`config.mk`:
```
export PLATFORM = asap7
export DESIGN_NAME = fan_tach_meter
export DESIGN_NICKNAME = d
export VERILOG_FILES = /design/src/rtl/fan_pkg.sv /design/src/rtl/tach_filter.sv /design/src/rtl/fan_tach_meter.sv
export SDC_FILE = /design/constraint.sdc
export NUM_CORES = 1
export LEC_CHECK = 0
export BUFFER_PORTS_ARGS = -buffer_cell BUFx2_ASAP7_75t_R
export CORE_AREA = 1 1 8.6 9.5
export CORNER = TC
export CTS_BUF_LIST = BUFx4_ASAP7_75t_R
export DETAILED_ROUTE_END_ITERATION = 10
export DIE_AREA = 0 0 9.6 10.5
export PLACE_DENSITY = 0.89
export SETUP_SLACK_MARGIN = 50.0
export SLEW_MARGIN = 5
export SYNTH_ARGS = -nofsm -noshare
export SYNTH_HDL_FRONTEND = slang
export SYNTH_SLANG_ARGS = --single-unit
```
`constraint.sdc`:
```
# times in ps, capacitances in fF
create_clock -name clk -period 510 [get_ports clk]
set_input_delay 76.5 -clock clk [delete_from_list [all_inputs] [get_ports clk]]
set_output_delay 76.5 -clock clk [all_outputs]
set_load 3 [all_outputs]
```
`src/rtl/fan_pkg.sv`:
```
// Shared FSM state type and default parameter values for the fan tachometer meter.
package fan_pkg;

  typedef enum logic [1:0] {
    ST_IDLE    = 2'd0,
    ST_ARM     = 2'd1,
    ST_MEASURE = 2'd2
  } fan_state_t;

  localparam int PRESC_DEF    = 100;
  localparam int CNT_W_DEF    = 12;
  localparam int PPR_DEF      = 2;
  localparam int FILT_LEN_DEF = 4;

endpackage

```
`src/rtl/tach_filter.sv`:
```
// Two-flop synchronizer plus run-length glitch filter for the raw tach line;
// emits the accepted level and a one-cycle strobe when it rises.
module tach_filter
  import fan_pkg::*;
#(
  parameter int FILT_LEN = FILT_LEN_DEF
) (
  input  logic clk,
  input  logic rst,
  input  logic tach_i,
  output logic lvl_o,
  output logic rise_o
);

  localparam int FW = $clog2(FILT_LEN + 1);
  localparam logic [FW-1:0] RUN_LAST = FW'(FILT_LEN - 1);

  logic          sync_p0;
  logic          sync_p1;
  logic [FW-1:0] run_cnt;

  always_ff @(posedge clk or posedge rst) begin
    if (rst) begin
      sync_p0 <= 1'b0;
      sync_p1 <= 1'b0;
      run_cnt <= '0;
      lvl_o   <= 1'b0;
      rise_o  <= 1'b0;
    end else begin
      sync_p0 <= tach_i;
      // filter stage: run_cnt counts consecutive samples that disagree with lvl_o
      sync_p1 <= sync_p0;
      rise_o  <= 1'b0;
      if (sync_p1 == lvl_o) begin
        run_cnt <= '0;
      end else if (run_cnt == RUN_LAST) begin
        lvl_o   <= sync_p1;
        rise_o  <= sync_p1;
        run_cnt <= '0;
      end else begin
        run_cnt <= run_cnt + 1'b1;
      end
    end
  end

endmodule

```
`src/rtl/fan_tach_meter.sv`:
```
// Fan tachometer meter: counts prescaled ticks across PPR filtered tach edges
// (one revolution) and reports the period, or all-ones plus stall on timeout.
module fan_tach_meter
  import fan_pkg::*;
#(
  parameter int PRESC    = PRESC_DEF,
  parameter int CNT_W    = CNT_W_DEF,
  parameter int PPR      = PPR_DEF,
  parameter int FILT_LEN = FILT_LEN_DEF
) (
  input  logic             clk,
  input  logic             rst,
  input  logic             en_i,
  input  logic             tach_i,
  output logic [CNT_W-1:0] period_o,
  output logic             valid_o,
  output logic             stall_o
);

  localparam int PW = $clog2(PRESC);
  localparam int EW = $clog2(PPR + 1);
  localparam logic [PW-1:0]    PRESC_LAST = PW'(PRESC - 1);
  localparam logic [EW-1:0]    EDGE_LAST  = EW'(PPR - 1);
  localparam logic [CNT_W-1:0] CNT_MAX    = '1;

  fan_state_t       state;
  fan_state_t       next_state;
  logic [PW-1:0]    presc_cnt;
  logic [CNT_W-1:0] tick_cnt;
  logic [CNT_W-1:0] tick_next;
  logic [EW-1:0]    edge_cnt;
  logic             tach_lvl;
  logic             tach_rise;
  logic             edge_evt;
  logic             tick;
  logic             sat_hit;
  logic             win_done;

  function automatic logic [CNT_W-1:0] sat_inc(input logic [CNT_W-1:0] v, input logic inc);
    sat_inc = (inc && (v != CNT_MAX)) ? v + 1'b1 : v;
  endfunction

  tach_filter #(
    .FILT_LEN(FILT_LEN)
  ) u_filter (
    .clk   (clk),
    .rst   (rst),
    .tach_i(tach_i),
    .lvl_o (tach_lvl),
    .rise_o(tach_rise)
  );

  assign edge_evt = tach_rise & tach_lvl;

  always_ff @(posedge clk or posedge rst) begin
    if (rst) state <= ST_IDLE;
    else     state <= next_state;
  end

  always_comb begin
    next_state = state;
    if (!en_i) begin
      next_state = ST_IDLE;
    end else begin
      case (state)
        ST_IDLE:    next_state = ST_ARM;
        ST_ARM:     if (edge_evt) next_state = ST_MEASURE;
        ST_MEASURE: if (sat_hit) next_state = ST_ARM;
        default:    next_state = ST_IDLE;
      endcase
    end
  end

  // A tick landing on the closing edge is folded into the latched count.
  always_comb begin
    tick      = 1'b0;
    tick_next = tick_cnt;
    sat_hit   = 1'b0;
    win_done  = 1'b0;
    if (state == ST_MEASURE && en_i) begin
      tick      = (presc_cnt == PRESC_LAST);
      tick_next = sat_inc(tick_cnt, tick);
      sat_hit   = (tick_next == CNT_MAX);
      win_done  = edge_evt && (edge_cnt == EDGE_LAST) && !sat_hit;
    end
  end

  always_ff @(posedge clk or posedge rst) begin
    if (rst) begin
      presc_cnt <= '0;
      tick_cnt  <= '0;
      edge_cnt  <= '0;
      period_o  <= '0;
      valid_o   <= 1'b0;
      stall_o   <= 1'b0;
    end else begin
      valid_o <= 1'b0;
      // window restart: next window begins in the same cycle the result is latched
      if (state != ST_MEASURE || !en_i || sat_hit || win_done) begin
        presc_cnt <= '0;
        tick_cnt  <= '0;
        edge_cnt  <= '0;
      end else begin
        presc_cnt <= (presc_cnt == PRESC_LAST) ? '0 : presc_cnt + 1'b1;
        tick_cnt  <= tick_next;
        if (edge_evt) edge_cnt <= edge_cnt + 1'b1;
      end
      if (sat_hit) begin
        period_o <= CNT_MAX;
        stall_o  <= 1'b1;
        valid_o  <= 1'b1;
      end else if (win_done) begin
        period_o <= tick_next;
        stall_o  <= 1'b0;
        valid_o  <= 1'b1;
      end else if (!en_i) begin
        stall_o  <= 1'b0;
      end
    end
  end

endmodule

```
-- Word-level counts from Yosys, hierarchy flattened
Index checks and enable logic that the tools add are counted.
Widths: inputs -> output; s select.
- bits of input ports: 4
- flip-flop bits (word level): 44
- word-level logic and storage cells: 68
- mux-type cells: 24
- reduce and logical (&&, ||, !) cells: 14
- equal/unequal tests: 12
- bitwise logic cells: 2
- add/sub/neg operators: 4
- operators with widths (cell ; count):
    $mux 12 ; 5
    $mux 7 ; 2
    $add 12x1->12 const B ; 1
    $eq 12x12->1 const B ; 1
    $ne 12x12->1 const B ; 1
    $mux 2 ; 5
    $mux 1 ; 9
    $add 7x1->7 const B ; 1
    $eq 7x7->1 const B ; 1
    $mux 3 ; 2
    $ne 3x3->1 const B ; 2
    $pmux 2 s3 ; 1
    $eq 2x1->1 const B ; 2
    $logic_and 1x1->1 ; 4
    $reduce_and 2->1 ; 2
    $reduce_bool 2->1 ; 2
    $add 3x1->3 const B ; 1
    $eq 3x2->1 const B ; 1
    $logic_or 1x1->1 ; 3
    $ne 3x1->1 const B ; 1
    $add 2x1->2 const B ; 1
    $eq 2x2->1 const B ; 1
    $logic_not 1->1 ; 2
    $logic_not 2->1 ; 1
    other kinds (4) ; 4

-- Depth between registers and ports, before layout
Gate-level depths: netlist of the first run.
- depth in word-level cells: 9
- depth in mapped cells: 9
- gate-level depth less buffers: 6

-- Modules after synthesis
From an unflattened synthesis of the first run, not the netlist that was laid out.
- cell total of the unflattened synthesis: 213
- area total of the unflattened synthesis: 33.461 um^2
- by module, submodules not included (module ; seq. area each (um^2) ; instances ; area each (um^2) ; cells each):
    fan_tach_meter ; 14.026 ; 1 ; 29.408 ; 189
    tach_filter ; 2.654 ; 1 ; 4.053 ; 24

-- Least setup slack after synthesis of the first run
OpenSTA, ideal clock, no wires.
- kind: register to register
- from: register tick_cnt[0]
- to: register presc_cnt[4]
- buffers on the path: 3
- cell stages (with the launch flop): 10
- setup slack: 133.2 ps
- clock period less this slack: 376.8 ps
- arrival: 354.4 ps
- path through: DFFASRHQNx1 -> BUFx6f -> OR4x1 -> BUFx6f -> OR4x1 -> OR3x1 -> AND5x2 -> NAND3x2 -> BUFx6f -> AND5x2
- word-level cells in the longest chain between the ends: 9
- elaborated cells on any way between the ends: 12
- RTL lines (element ; line ; text):
    from (decl) ; fan_tach_meter.sv:29 ; logic [CNT_W-1:0] tick_cnt;
    from (signal assigned) ; fan_tach_meter.sv:105 ; tick_cnt <= tick_next;
    parallel branches: the longest is 2 deep, another holds $add 12x1->12 ; n/a ;
    $mux 12 (*) ; fan_tach_meter.sv:40 ; sat_inc = (inc && (v != CNT_MAX)) ? v + 1'b1 : v;
    $eq 12x12->1 (*) ; fan_tach_meter.sv:83 ; sat_hit = (tick_next == CNT_MAX);
    $logic_not 1->1 ; fan_tach_meter.sv:84 ; win_done = edge_evt && (edge_cnt == EDGE_LAST) && !sat_hit;
    $logic_and 1x1->1 ; fan_tach_meter.sv:84 ;
    $mux 1 ; fan_tach_meter.sv:80 ; if (state == ST_MEASURE && en_i) begin
    $logic_or 1x1->1 (*) ; fan_tach_meter.sv:99 ; if (state != ST_MEASURE || !en_i || sat_hit || win_done) begin
    $mux 7 (*) ; fan_tach_meter.sv:99 ;
    to (signal assigned) ; fan_tach_meter.sv:104 ; presc_cnt <= (presc_cnt == PRESC_LAST) ? '0 : presc_cnt + 1'b1;
    to (decl) ; fan_tach_meter.sv:28 ; logic [PW-1:0] presc_cnt;
Every way passes the cells marked *.
A chain may end at the register's enable or synchronous reset.

-- Worst setup path in the final report of the first run
- from: register tick_cnt[0]
- to: register tick_cnt[9]
- word-level cells in the longest chain between the ends: 9
- elaborated cells on any way between the ends: 13
- RTL lines (element ; line):
    parallel branches: the longest is 2 deep, another holds $add 12x1->12 ; n/a
    $mux 12 (*) ; fan_tach_meter.sv:40
    $eq 12x12->1 ; fan_tach_meter.sv:83
    $logic_not 1->1 ; fan_tach_meter.sv:84
    $logic_and 1x1->1 ; fan_tach_meter.sv:84
    $mux 1 ; fan_tach_meter.sv:80
    $logic_or 1x1->1 ; fan_tach_meter.sv:99
    $mux 12 (*) ; fan_tach_meter.sv:99
Marks and branches as above.

==> results of run 1 <==
[metal layers]
metal	wire (um)	vias to the layer above
M3	308	126
M1	-	884
M5	8	0
M7	0	-
M6	0	0
M4	50	8
M2	209	1309
[power by group]
part,switching [W],internal [W]
clock,0.0000349,0.0000204
sequential,0.00000536,0.0000664
combinational,0.00000832,0.00000822
total,0.0000486,0.0000951
[registers in the layout, summed over array words and instances, names as in the netlist, 2 cells and up]
signal and cells:
presc_cnt 7, tick_cnt 12, edge_cnt 2, period_o 12
state 2, u_filter.run_cnt 3
[cells by family (layout without fill, tap and decap cells)]
logic type / count (synthesis) / in the layout / synth area share (%)
compound gates: 44 / 44 / 14.6
xor+xnor: 11 / 11 / 4.87
buf+inv: 40 / 51 / 6.88
flops: 44 / 44 / 46.1
other cells: 1 / 44 / 0.121
simple gates: 94 / 94 / 27.5
[stage by stage]
step / power (W) / hold WS, ps / setup WS (ps) / cells
2_1_floorplan: 0.0000881 / 46.6 / 133 / 277
3_3_place_gp: 0.0000900 / 48.6 / 84.1 / 342
3_5_place_dp: 0.0000903 / 48.9 / 75.0 / 342
4_1_cts: 0.000144 / 16.5 / 77.0 / 350
5_1_grt: 0.000148 / 13.8 / 62.1 / 350
6_report: 0.000144 / 16.3 / 73.5 / 350
[worst max path at each step]
| stage | end | depth (start not counted) |
|---|---|---|
| 6_report | tick_cnt[9] | 6 |
| 5_1_grt | tick_cnt[9] | 6 |
| 4_1_cts | tick_cnt[9] | 6 |
| 3_5_place_dp | tick_cnt[9] | 6 |
| 3_3_place_gp | presc_cnt[3] | 6 |
| 2_1_floorplan | presc_cnt[4] | 9 |
[layout make-up]
type | count | area share [%]
clock buffer | 5 | 1.26
clock inverter | 3 | 0.575
inverter | 25 | 2.69
multi-input combinational | 149 | 41.9
sequential | 44 | 41.1
tap | 62 | 4.46
tie | 44 | 4.74
timing repair buffer | 18 | 3.27
[cells in the mapped netlist (5+ instances only)]
master,number,share of area [%]
OA21x2,10,2.8
NOR2x1,5,1.2
OA22x2,5,2.0
AOI21x1,9,2.9
INVx1,25,3.0
OAI21x1,6,1.9
AND3x1,5,1.2
OR3x1,15,3.6
XOR2x2,9,4.0
NAND2x1,14,3.4
AND2x2,11,2.7
BUFx2,10,2.0
DFFASRHQNx1,44,46
AND4x2,13,4.2
OR4x1,6,1.7
AND5x1,6,1.9
OR2x2,6,1.4
[worst max-delay path, stage by stage (launching register included)]
cell         delay, ps
DFFASRHQNx1         87
OR4x1               73
OR4x1               57
OR3x1               42
AND5x2              39
NAND3x2             60
AND5x1              55
==> qor.yml, run 1 <==
global_route:
  gr-total-overflow: 0
  grt_pass1_wl_um: 995
  grt_pass1_vias: 2239
  grt_max_degree: 34
  top_usage_layer: "M2"
  use_m2_pct: 17.0
  grt.total_usage_pct: 7.57
  grtUsagem3_pct: 16.2
  m4_usage_pct: 2.09
critical_path:
  crit_path_end_kind: "flop"
  r2r_slack_ps: 74
  cp-start-kind: "flop"
  crit_start: "tick_cnt[0]"
  r2r-end: "tick_cnt[9]"
  critical_path_arrival_ps: 475
  reg2reg_from: "tick_cnt[0]"
  required_ps: 549
  cp_max_fo: 26
  r2r_cells: 6
  crit_type: "reg2reg"
floorplanning:
  core_um2: 63.3
  die_w_um: 9.60
  num_io_pins: 18
  die_h_um: 10.5
  dieArea_um2: 101
  rows: 31
  start_util_pct: 57.2
final_layout:
  layout_common_cells: "DFFASRHQNx1, TIEHIx1, INVx1, BUFx2, OR3x1"
  regArea_um2: 16.7
  nFillCells: 295
  multi_input_area_um2: 17.0
  n_antenna_cell: 0
  final_util_pct: 64.1
  area_growth_pct: 12.0
  stdcell_area_um2: 40.6
  fin_nets: 291
  drive_above_1_share_pct: 30.9
detailed_routing:
  ant_nets: 0
  first_iter_violations: 55
  first_pass_iters: 3
  wl_per_cell_um: 1.65
  vias: 2327
  drc: 0
  vias_per_cell: 6.65
  wirelength_um: 577
place:
  place_area_um2: 39.8
  routabilityCongestion: 0.528
  portBuffers: 17
  hpwl_um: 408
min_path:
  min_path_cells: 1
  min_from: "tach_i"
  min_to: "u_filter.sync_p0"
  hold_class: "in2reg"
power_and_ir_drop:
  leakage_nw: 28.7
  p_per_area_nw_per_um2: 3540
  vdd.ir_drop.worst_mv: 2.06
flow_run:
  maxCapViolCount: 0
clocking:
  cts_max_level: 2
  cts_max_path_buffers: 2
  clk_pin_slew_ps: 27
  cts_setup_buffers: 0
  clk_latency_ps: 57
  ctsHoldBuffers: 0
  ctsResizeCount: 0
  root_buffer: "BUFx4"
  cts_tree: "done"
  cts.sinks: 44
  cts_buffers: 5
synth:
  synth_seq_area_share_pct: 46.1
  syn_inst: 234
  ys_warn_count: 1
  synth_cell_types: 35
  synth_seq_cells: 44
  syn_area_per_cell_um2: 0.155
  netlist_area_um2: 36.2
  async_flop_share_pct: 100
  synth_ff_type: "DFFASRHQNx1"
timing:
  finalSetupViolations: 0
  finalCritPeriodShare_pct: 85.6
  worst_slew_margin_rel_pct: 32.3
  rsz0062_at_grt: "false"
  finClkSkew_ps: 3.79
  timing.fmax_mhz: 2290
  hold_viol: 0
  finalMaxSlewViolations: 0
  worstMarginPinSlew_ps: 217
  finalSetupTns_ps: 0
  final.min_clock_period_ps: 436
run_status:
  status: "completed"
(Power assumes the default switching activity.)
==> run 2, diff against run 1 <==
- CAP_MARGIN: unset -> 40
- CTS_BUF_LIST: BUFx4_ASAP7_75t_R -> BUFx4_ASAP7_75t_R BUFx8_ASAP7_75t_R
==> qor.yml, run 2 (synthesized netlist as in run 1, its figures left out) <==
critical_path:
  cp-start-kind: "flop"
  crit_start: "tick_cnt[0]"
  critical_path_arrival_ps: 474  # about the same
  crit_path_end_kind: "flop"
  reg2reg_from: "tick_cnt[0]"
  crit_type: "reg2reg"
  required_ps: 548  # about the same
  cp_max_fo: 26  # unchanged
floorplanning:
  num_io_pins: 18  # unchanged
  die_w_um: 9.60  # unchanged
  start_util_pct: 57.2  # unchanged
  core_um2: 63.3  # unchanged
  rows: 31  # unchanged
  die_h_um: 10.5  # unchanged
  dieArea_um2: 101  # unchanged
timing:
  finalSetupViolations: 0  # unchanged
  final.min_clock_period_ps: 436  # -0.456 ps
  rsz0062_at_grt: "false"
  hold_viol: 0  # unchanged
  worstMarginPinSlew_ps: 212  # -4.88 ps
  finClkSkew_ps: 3.75  # -0.0351 ps
  finalMaxSlewViolations: 0  # unchanged
  finalSetupTns_ps: 0  # unchanged
  worst_slew_margin_rel_pct: 33.8  # +1.5 points
  finalCritPeriodShare_pct: 85.5  # -0.089 points
  timing.fmax_mhz: 2290  # +0.10%
clocking:
  cts_max_path_buffers: 2  # unchanged
  cts_tree: "done"
  clk_latency_ps: 57  # about the same
  cts_buffers: 5  # unchanged
  cts_setup_buffers: 0  # unchanged
  clk_pin_slew_ps: 27  # about the same
  root_buffer: "BUFx4"
  cts_max_level: 2  # unchanged
  ctsResizeCount: 0  # unchanged
  ctsHoldBuffers: 0  # unchanged
  cts.sinks: 44  # unchanged
detailed_routing:
  first_iter_violations: 53  # -3.6%
  wl_per_cell_um: 1.65  # +0.35%
  drc: 0  # unchanged
  first_pass_iters: 2  # -1
  ant_nets: 0  # unchanged
  dr_wl_m3_um: 308  # unchanged
  m4_length_um: 52  # +4.0%
  vias_per_cell: 6.65  # unchanged
  m2Wirelength_um: 209  # unchanged
  vias: 2327  # unchanged
  wirelength_um: 579  # +0.35%
place:
  hpwl_um: 408  # unchanged
  routabilityCongestion: 0.528  # unchanged
  portBuffers: 17  # unchanged
global_route:
  gr-total-overflow: 0  # unchanged
  grt_pass1_wl_um: 995  # unchanged
  grt_pass1_vias: 2239  # unchanged
  grt_max_degree: 34  # unchanged
  grt.total_usage_pct: 7.56  # about the same
flow_run:
  maxCapViolCount: 0  # unchanged
final_layout:
  reg_top3: "period_o x12, tick_cnt x12, presc_cnt x7"
  fin_nets: 291  # unchanged
  n_antenna_cell: 0  # unchanged
  layout_common_cells: "DFFASRHQNx1, TIEHIx1, INVx1, BUFx2, OR3x1"
  multi_input_area_um2: 17.0  # unchanged
  regArea_um2: 16.7  # unchanged
  final_util_pct: 64.3  # +0.18 points
  drive_above_1_share_pct: 30.9  # unchanged
  nFillCells: 292  # -1.0%
  area_growth_pct: 12.4
power_and_ir_drop:
  vdd.ir_drop.worst_mv: 2.06  # -0.13%
  p_per_area_nw_per_um2: 3670  # +3.7%
  leakage_nw: 28.9  # +0.65%
min_path:
  hold_class: "in2reg"
  min_from: "tach_i"
run_status:
  status: "completed"
## run 2: cell types whose count changed in the layout (fill, tap and decap cells not counted), sizes merged
cell / previous run / this run
INV: 28 / 27
BUF: 23 / 24
## run 2: cell type report
type                            instances  area share [%]
Tap cell                               62            4.44
Clock buffer                            6            1.68
Timing Repair Buffer                   18            3.26
Inverter                               25            2.69
Tie cell                               44            4.73
Clock inverter                          2           0.430
Sequential cell                        44            41.0
Multi-Input combinational cell        149            41.8
## run 2: metrics by stage
| stage | total power [W] | setup slack [ps] | instances | hold slack (ps) | area, um2 |
|---|---|---|---|---|---|
| 3_5_place_dp | 0.0000903 | 75.0 | 342 | 48.9 | 39.8 |
| 2_1_floorplan | 0.0000881 | 133 | 277 | 46.6 | 38.1 |
| 5_1_grt | 0.000153 | 62.9 | 350 | 13.8 | 40.7 |
| 3_3_place_gp | 0.0000900 | 84.1 | 342 | 48.6 | 39.8 |
| 4_1_cts | 0.000149 | 78.0 | 350 | 16.5 | 40.7 |
| 6_report | 0.000149 | 74.0 | 350 | 16.3 | 40.7 |
## run 2: metal layers
layer | global-route usage, % | vias to the layer above | share of wire, %
M2 | 16.9 | 1306 | 36
M3 | 16.2 | 128 | 53
M4 | 2.09 | 10 | 9.0
M1 | - | 883 | -
M5 | 1.51 | 0 | 1.4
M7 | 0 | - | 0
M6 | 0 | 0 | 0
## run 2: power breakdown
group	total (W)	internal, W	switching [W]	leakage [nW]
Sequential	0.0000718	0.0000664	0.00000535	6.57
Combinational	0.0000166	0.00000822	0.00000833	21.3
Clock	0.0000611	0.0000264	0.0000347	1.04
## run 2: worst paths after layout
| check | endpoint | slack (ps) | depth (start not counted) |
|---|---|---|---|
| max in group asynchronous | period_o[11] | 343 | 3 |
| min in group asynchronous | u_filter.sync_p1 | 56 | 2 |
| hold reg to reg | u_filter.sync_p1 | 47 | 1 |
| setup / recovery | tick_cnt[9] | 74 | 6 |
| hold / removal | u_filter.sync_p0 | 16 | 1 |
| setup reg to reg | tick_cnt[9] | 74 | 6 |
## run 2: critical path, cell delays in order, from the launching register on
cell and delay, ps:
DFFASRHQNx1 87, OR4x1 73, OR4x1 56, OR3x1 42, AND5x2 39, NAND3x2 60
AND5x1 55
==> run 3, diff against run 2 <==
- BUFFER_PORTS_ARGS: -buffer_cell BUFx2_ASAP7_75t_R -> unset
- CORE_AREA: 1 1 8.6 9.5 -> 1 1 12.6 14
- DIE_AREA: 0 0 9.6 10.5 -> 0 0 13.6 15
- DONT_BUFFER_PORTS: unset -> 1
- GPL_TIMING_DRIVEN: unset -> 0
- PLACE_DENSITY: 0.89 -> 0.5
==> qor.yml, run 3 (synthesized netlist as in run 1, its figures left out) <==
power_and_ir_drop:
  p_per_area_nw_per_um2: 3520  # -4.2%
  vdd.ir_drop.worst_mv: 1.26  # -39%
  leakage_nw: 30.4  # +5.4%
timing:
  final.min_clock_period_ps: 404  # -32.1 ps
  hold_viol: 0  # unchanged
  worst_slew_margin_rel_pct: 69.6  # +36 points
  timing.fmax_mhz: 2480  # +8.0%
  finalSetupTns_ps: 0  # unchanged
  fin_ws_ps: 106  # +32.1 ps
  finalSetupViolations: 0  # unchanged
  worstMarginPinSlew_ps: 97.3  # -114 ps
  finClkSkew_ps: 4.44  # +0.688 ps
  finalCritPeriodShare_pct: 79.2  # -6.3 points
  rsz0062_at_grt: "false"
  finalMaxSlewViolations: 0  # unchanged
clocking:
  cts_max_level: 2  # unchanged
  cts.sinks: 44  # unchanged
  cts_buffers: 5  # unchanged
  clk_latency_ps: 59  # +3 ps
  root_buffer: "BUFx4"
  ctsHoldBuffers: 1  # +1
  cts_setup_buffers: 0  # unchanged
  cts_max_path_buffers: 2  # unchanged
  ctsResizeCount: 0  # unchanged
  cts_tree: "done"
  clk_pin_slew_ps: 30  # +3 ps
final_layout:
  nFillCells: 694  # +140%
  reg_top3: "period_o x12, tick_cnt x12, presc_cnt x7"
  drive_above_1_share_pct: 31.0  # +0.11 points
  final_util_pct: 28.7  # -36 points
  layout_common_cells: "DFFASRHQNx1, TIEHIx1, INVx1, OR3x1, NAND2x1"
  fin_nets: 290  # -0.34%
  area_growth_pct: 16.1
  n_antenna_cell: 0  # unchanged
detailed_routing:
  wl_per_cell_um: 1.90  # +15%
  first_iter_violations: 61  # +15%
  ant_nets: 0  # unchanged
  drc: 0  # unchanged
  vias_per_cell: 6.30  # -5.3%
  first_pass_iters: 3  # +1
  vias: 2400  # +3.1%
  wirelength_um: 725  # +25%
min_path:
  min_path_cells: 1  # unchanged
  hold_class: "in2reg"
global_route:
  grtUsagem3_pct: 9.22  # -7.0 points
  grt.total_usage_pct: 4.60  # -3.0 points
  grt_pass1_wl_um: 1180  # +19%
  grt_pass1_vias: 2233  # -0.27%
  m4_usage_pct: 1.25  # -0.84 points
  grt_max_degree: 26  # -24%
  use_m2_pct: 10.7  # -6.2 points
  top_usage_layer: "M2"
  gr-total-overflow: 0  # unchanged
floorplanning:
  num_io_pins: 18  # unchanged
  die_h_um: 15  # +43%
  start_util_pct: 24.7  # -33 points
  die_w_um: 13.6  # +42%
  rows: 47  # +52%
  dieArea_um2: 204  # +100%
  core_um2: 147  # +130%
critical_path:
  cp-start-kind: "flop"
  crit_path_end_kind: "flop"
  required_ps: 552  # +4 ps
  r2r-end: "presc_cnt[1]"
  reg2reg_from: "tick_cnt[0]"
  r2r_cells: 9  # +3
  cp-endpoint: "presc_cnt[1]"
  crit_type: "reg2reg"
  crit_start: "tick_cnt[0]"
  r2r_slack_ps: 106  # +32 ps
  cp_max_fo: 10  # -62%
  critical_path_arrival_ps: 446  # -28 ps
place:
  post-place-ws_ps: 108  # +32.9 ps
  routabilityCongestion: 0.538  # +2.0%
  portBuffers: 0  # -17
  hpwl_um: 530  # +30%
flow_run:
  maxCapViolCount: 0  # unchanged
run_status:
  status: "completed"
run 3: cell count changes in the layout (fill, tap and decap cells not counted), sizes merged:
cell / previous run / this run
INV: 27 / 28
BUF: 24 / 22
run 3: metrics by stage:
| step | hold slack, ps | instance area, um2 | power [W] | std cells |
|---|---|---|---|---|
| 4_1_cts | 9.51 | 42.0 | 0.000149 | 381 |
| 5_1_grt | 7.13 | 42.0 | 0.000154 | 381 |
| 6_report | 11.1 | 42.0 | 0.000148 | 381 |
| 3_3_place_gp | 48.1 | 40.8 | 0.0000898 | 371 |
| 3_5_place_dp | 48.2 | 41.2 | 0.0000907 | 372 |
| 2_1_floorplan | 46.6 | 38.1 | 0.0000881 | 277 |
run 3: critical path, stage by stage (launching register included):
cell	delay, ps
DFFASRHQNx1	64
BUFx6f	25
OR4x1	36
BUFx6f	24
OR4x1	48
OR3x1	43
AND5x2	40
NAND3x2	34
BUFx6f	31
AND4x2	36
run 3: layer usage:
layer	vias to the layer above	routed length, um
M7	-	0
M6	0	0
M5	0	14
M4	12	45
M3	95	360
M2	1412	304
M1	881	-
run 3: worst min-delay path by stage:
stage,to,start
floorplan,u_filter.sync_p1,u_filter.sync_p0
global placement,u_filter.sync_p1,u_filter.sync_p0
detailed placement,u_filter.sync_p1,u_filter.sync_p0
CTS,state[0],en_i
global route,state[0],en_i
finish,state[0],en_i
run 3: report_power, final:
part           internal (W)  switching [W]   total, W
clock network     0.0000211      0.0000381  0.0000592
logic            0.00000859     0.00000841  0.0000170
registers         0.0000663     0.00000534  0.0000717
run 3: layout make-up:
class	count	area (um2)	share of cell area, %
Buffer	15	1.40	3.33
Clock buffer	5	0.510	1.21
Clock inverter	3	0.277	0.659
Inverter	25	1.11	2.64
Multi-Input combinational cell	149	17.0	40.4
Sequential cell	44	16.7	39.7
Tap cell	94	2.74	6.52
Tie cell	44	1.92	4.58
Timing Repair Buffer	2	0.394	0.937
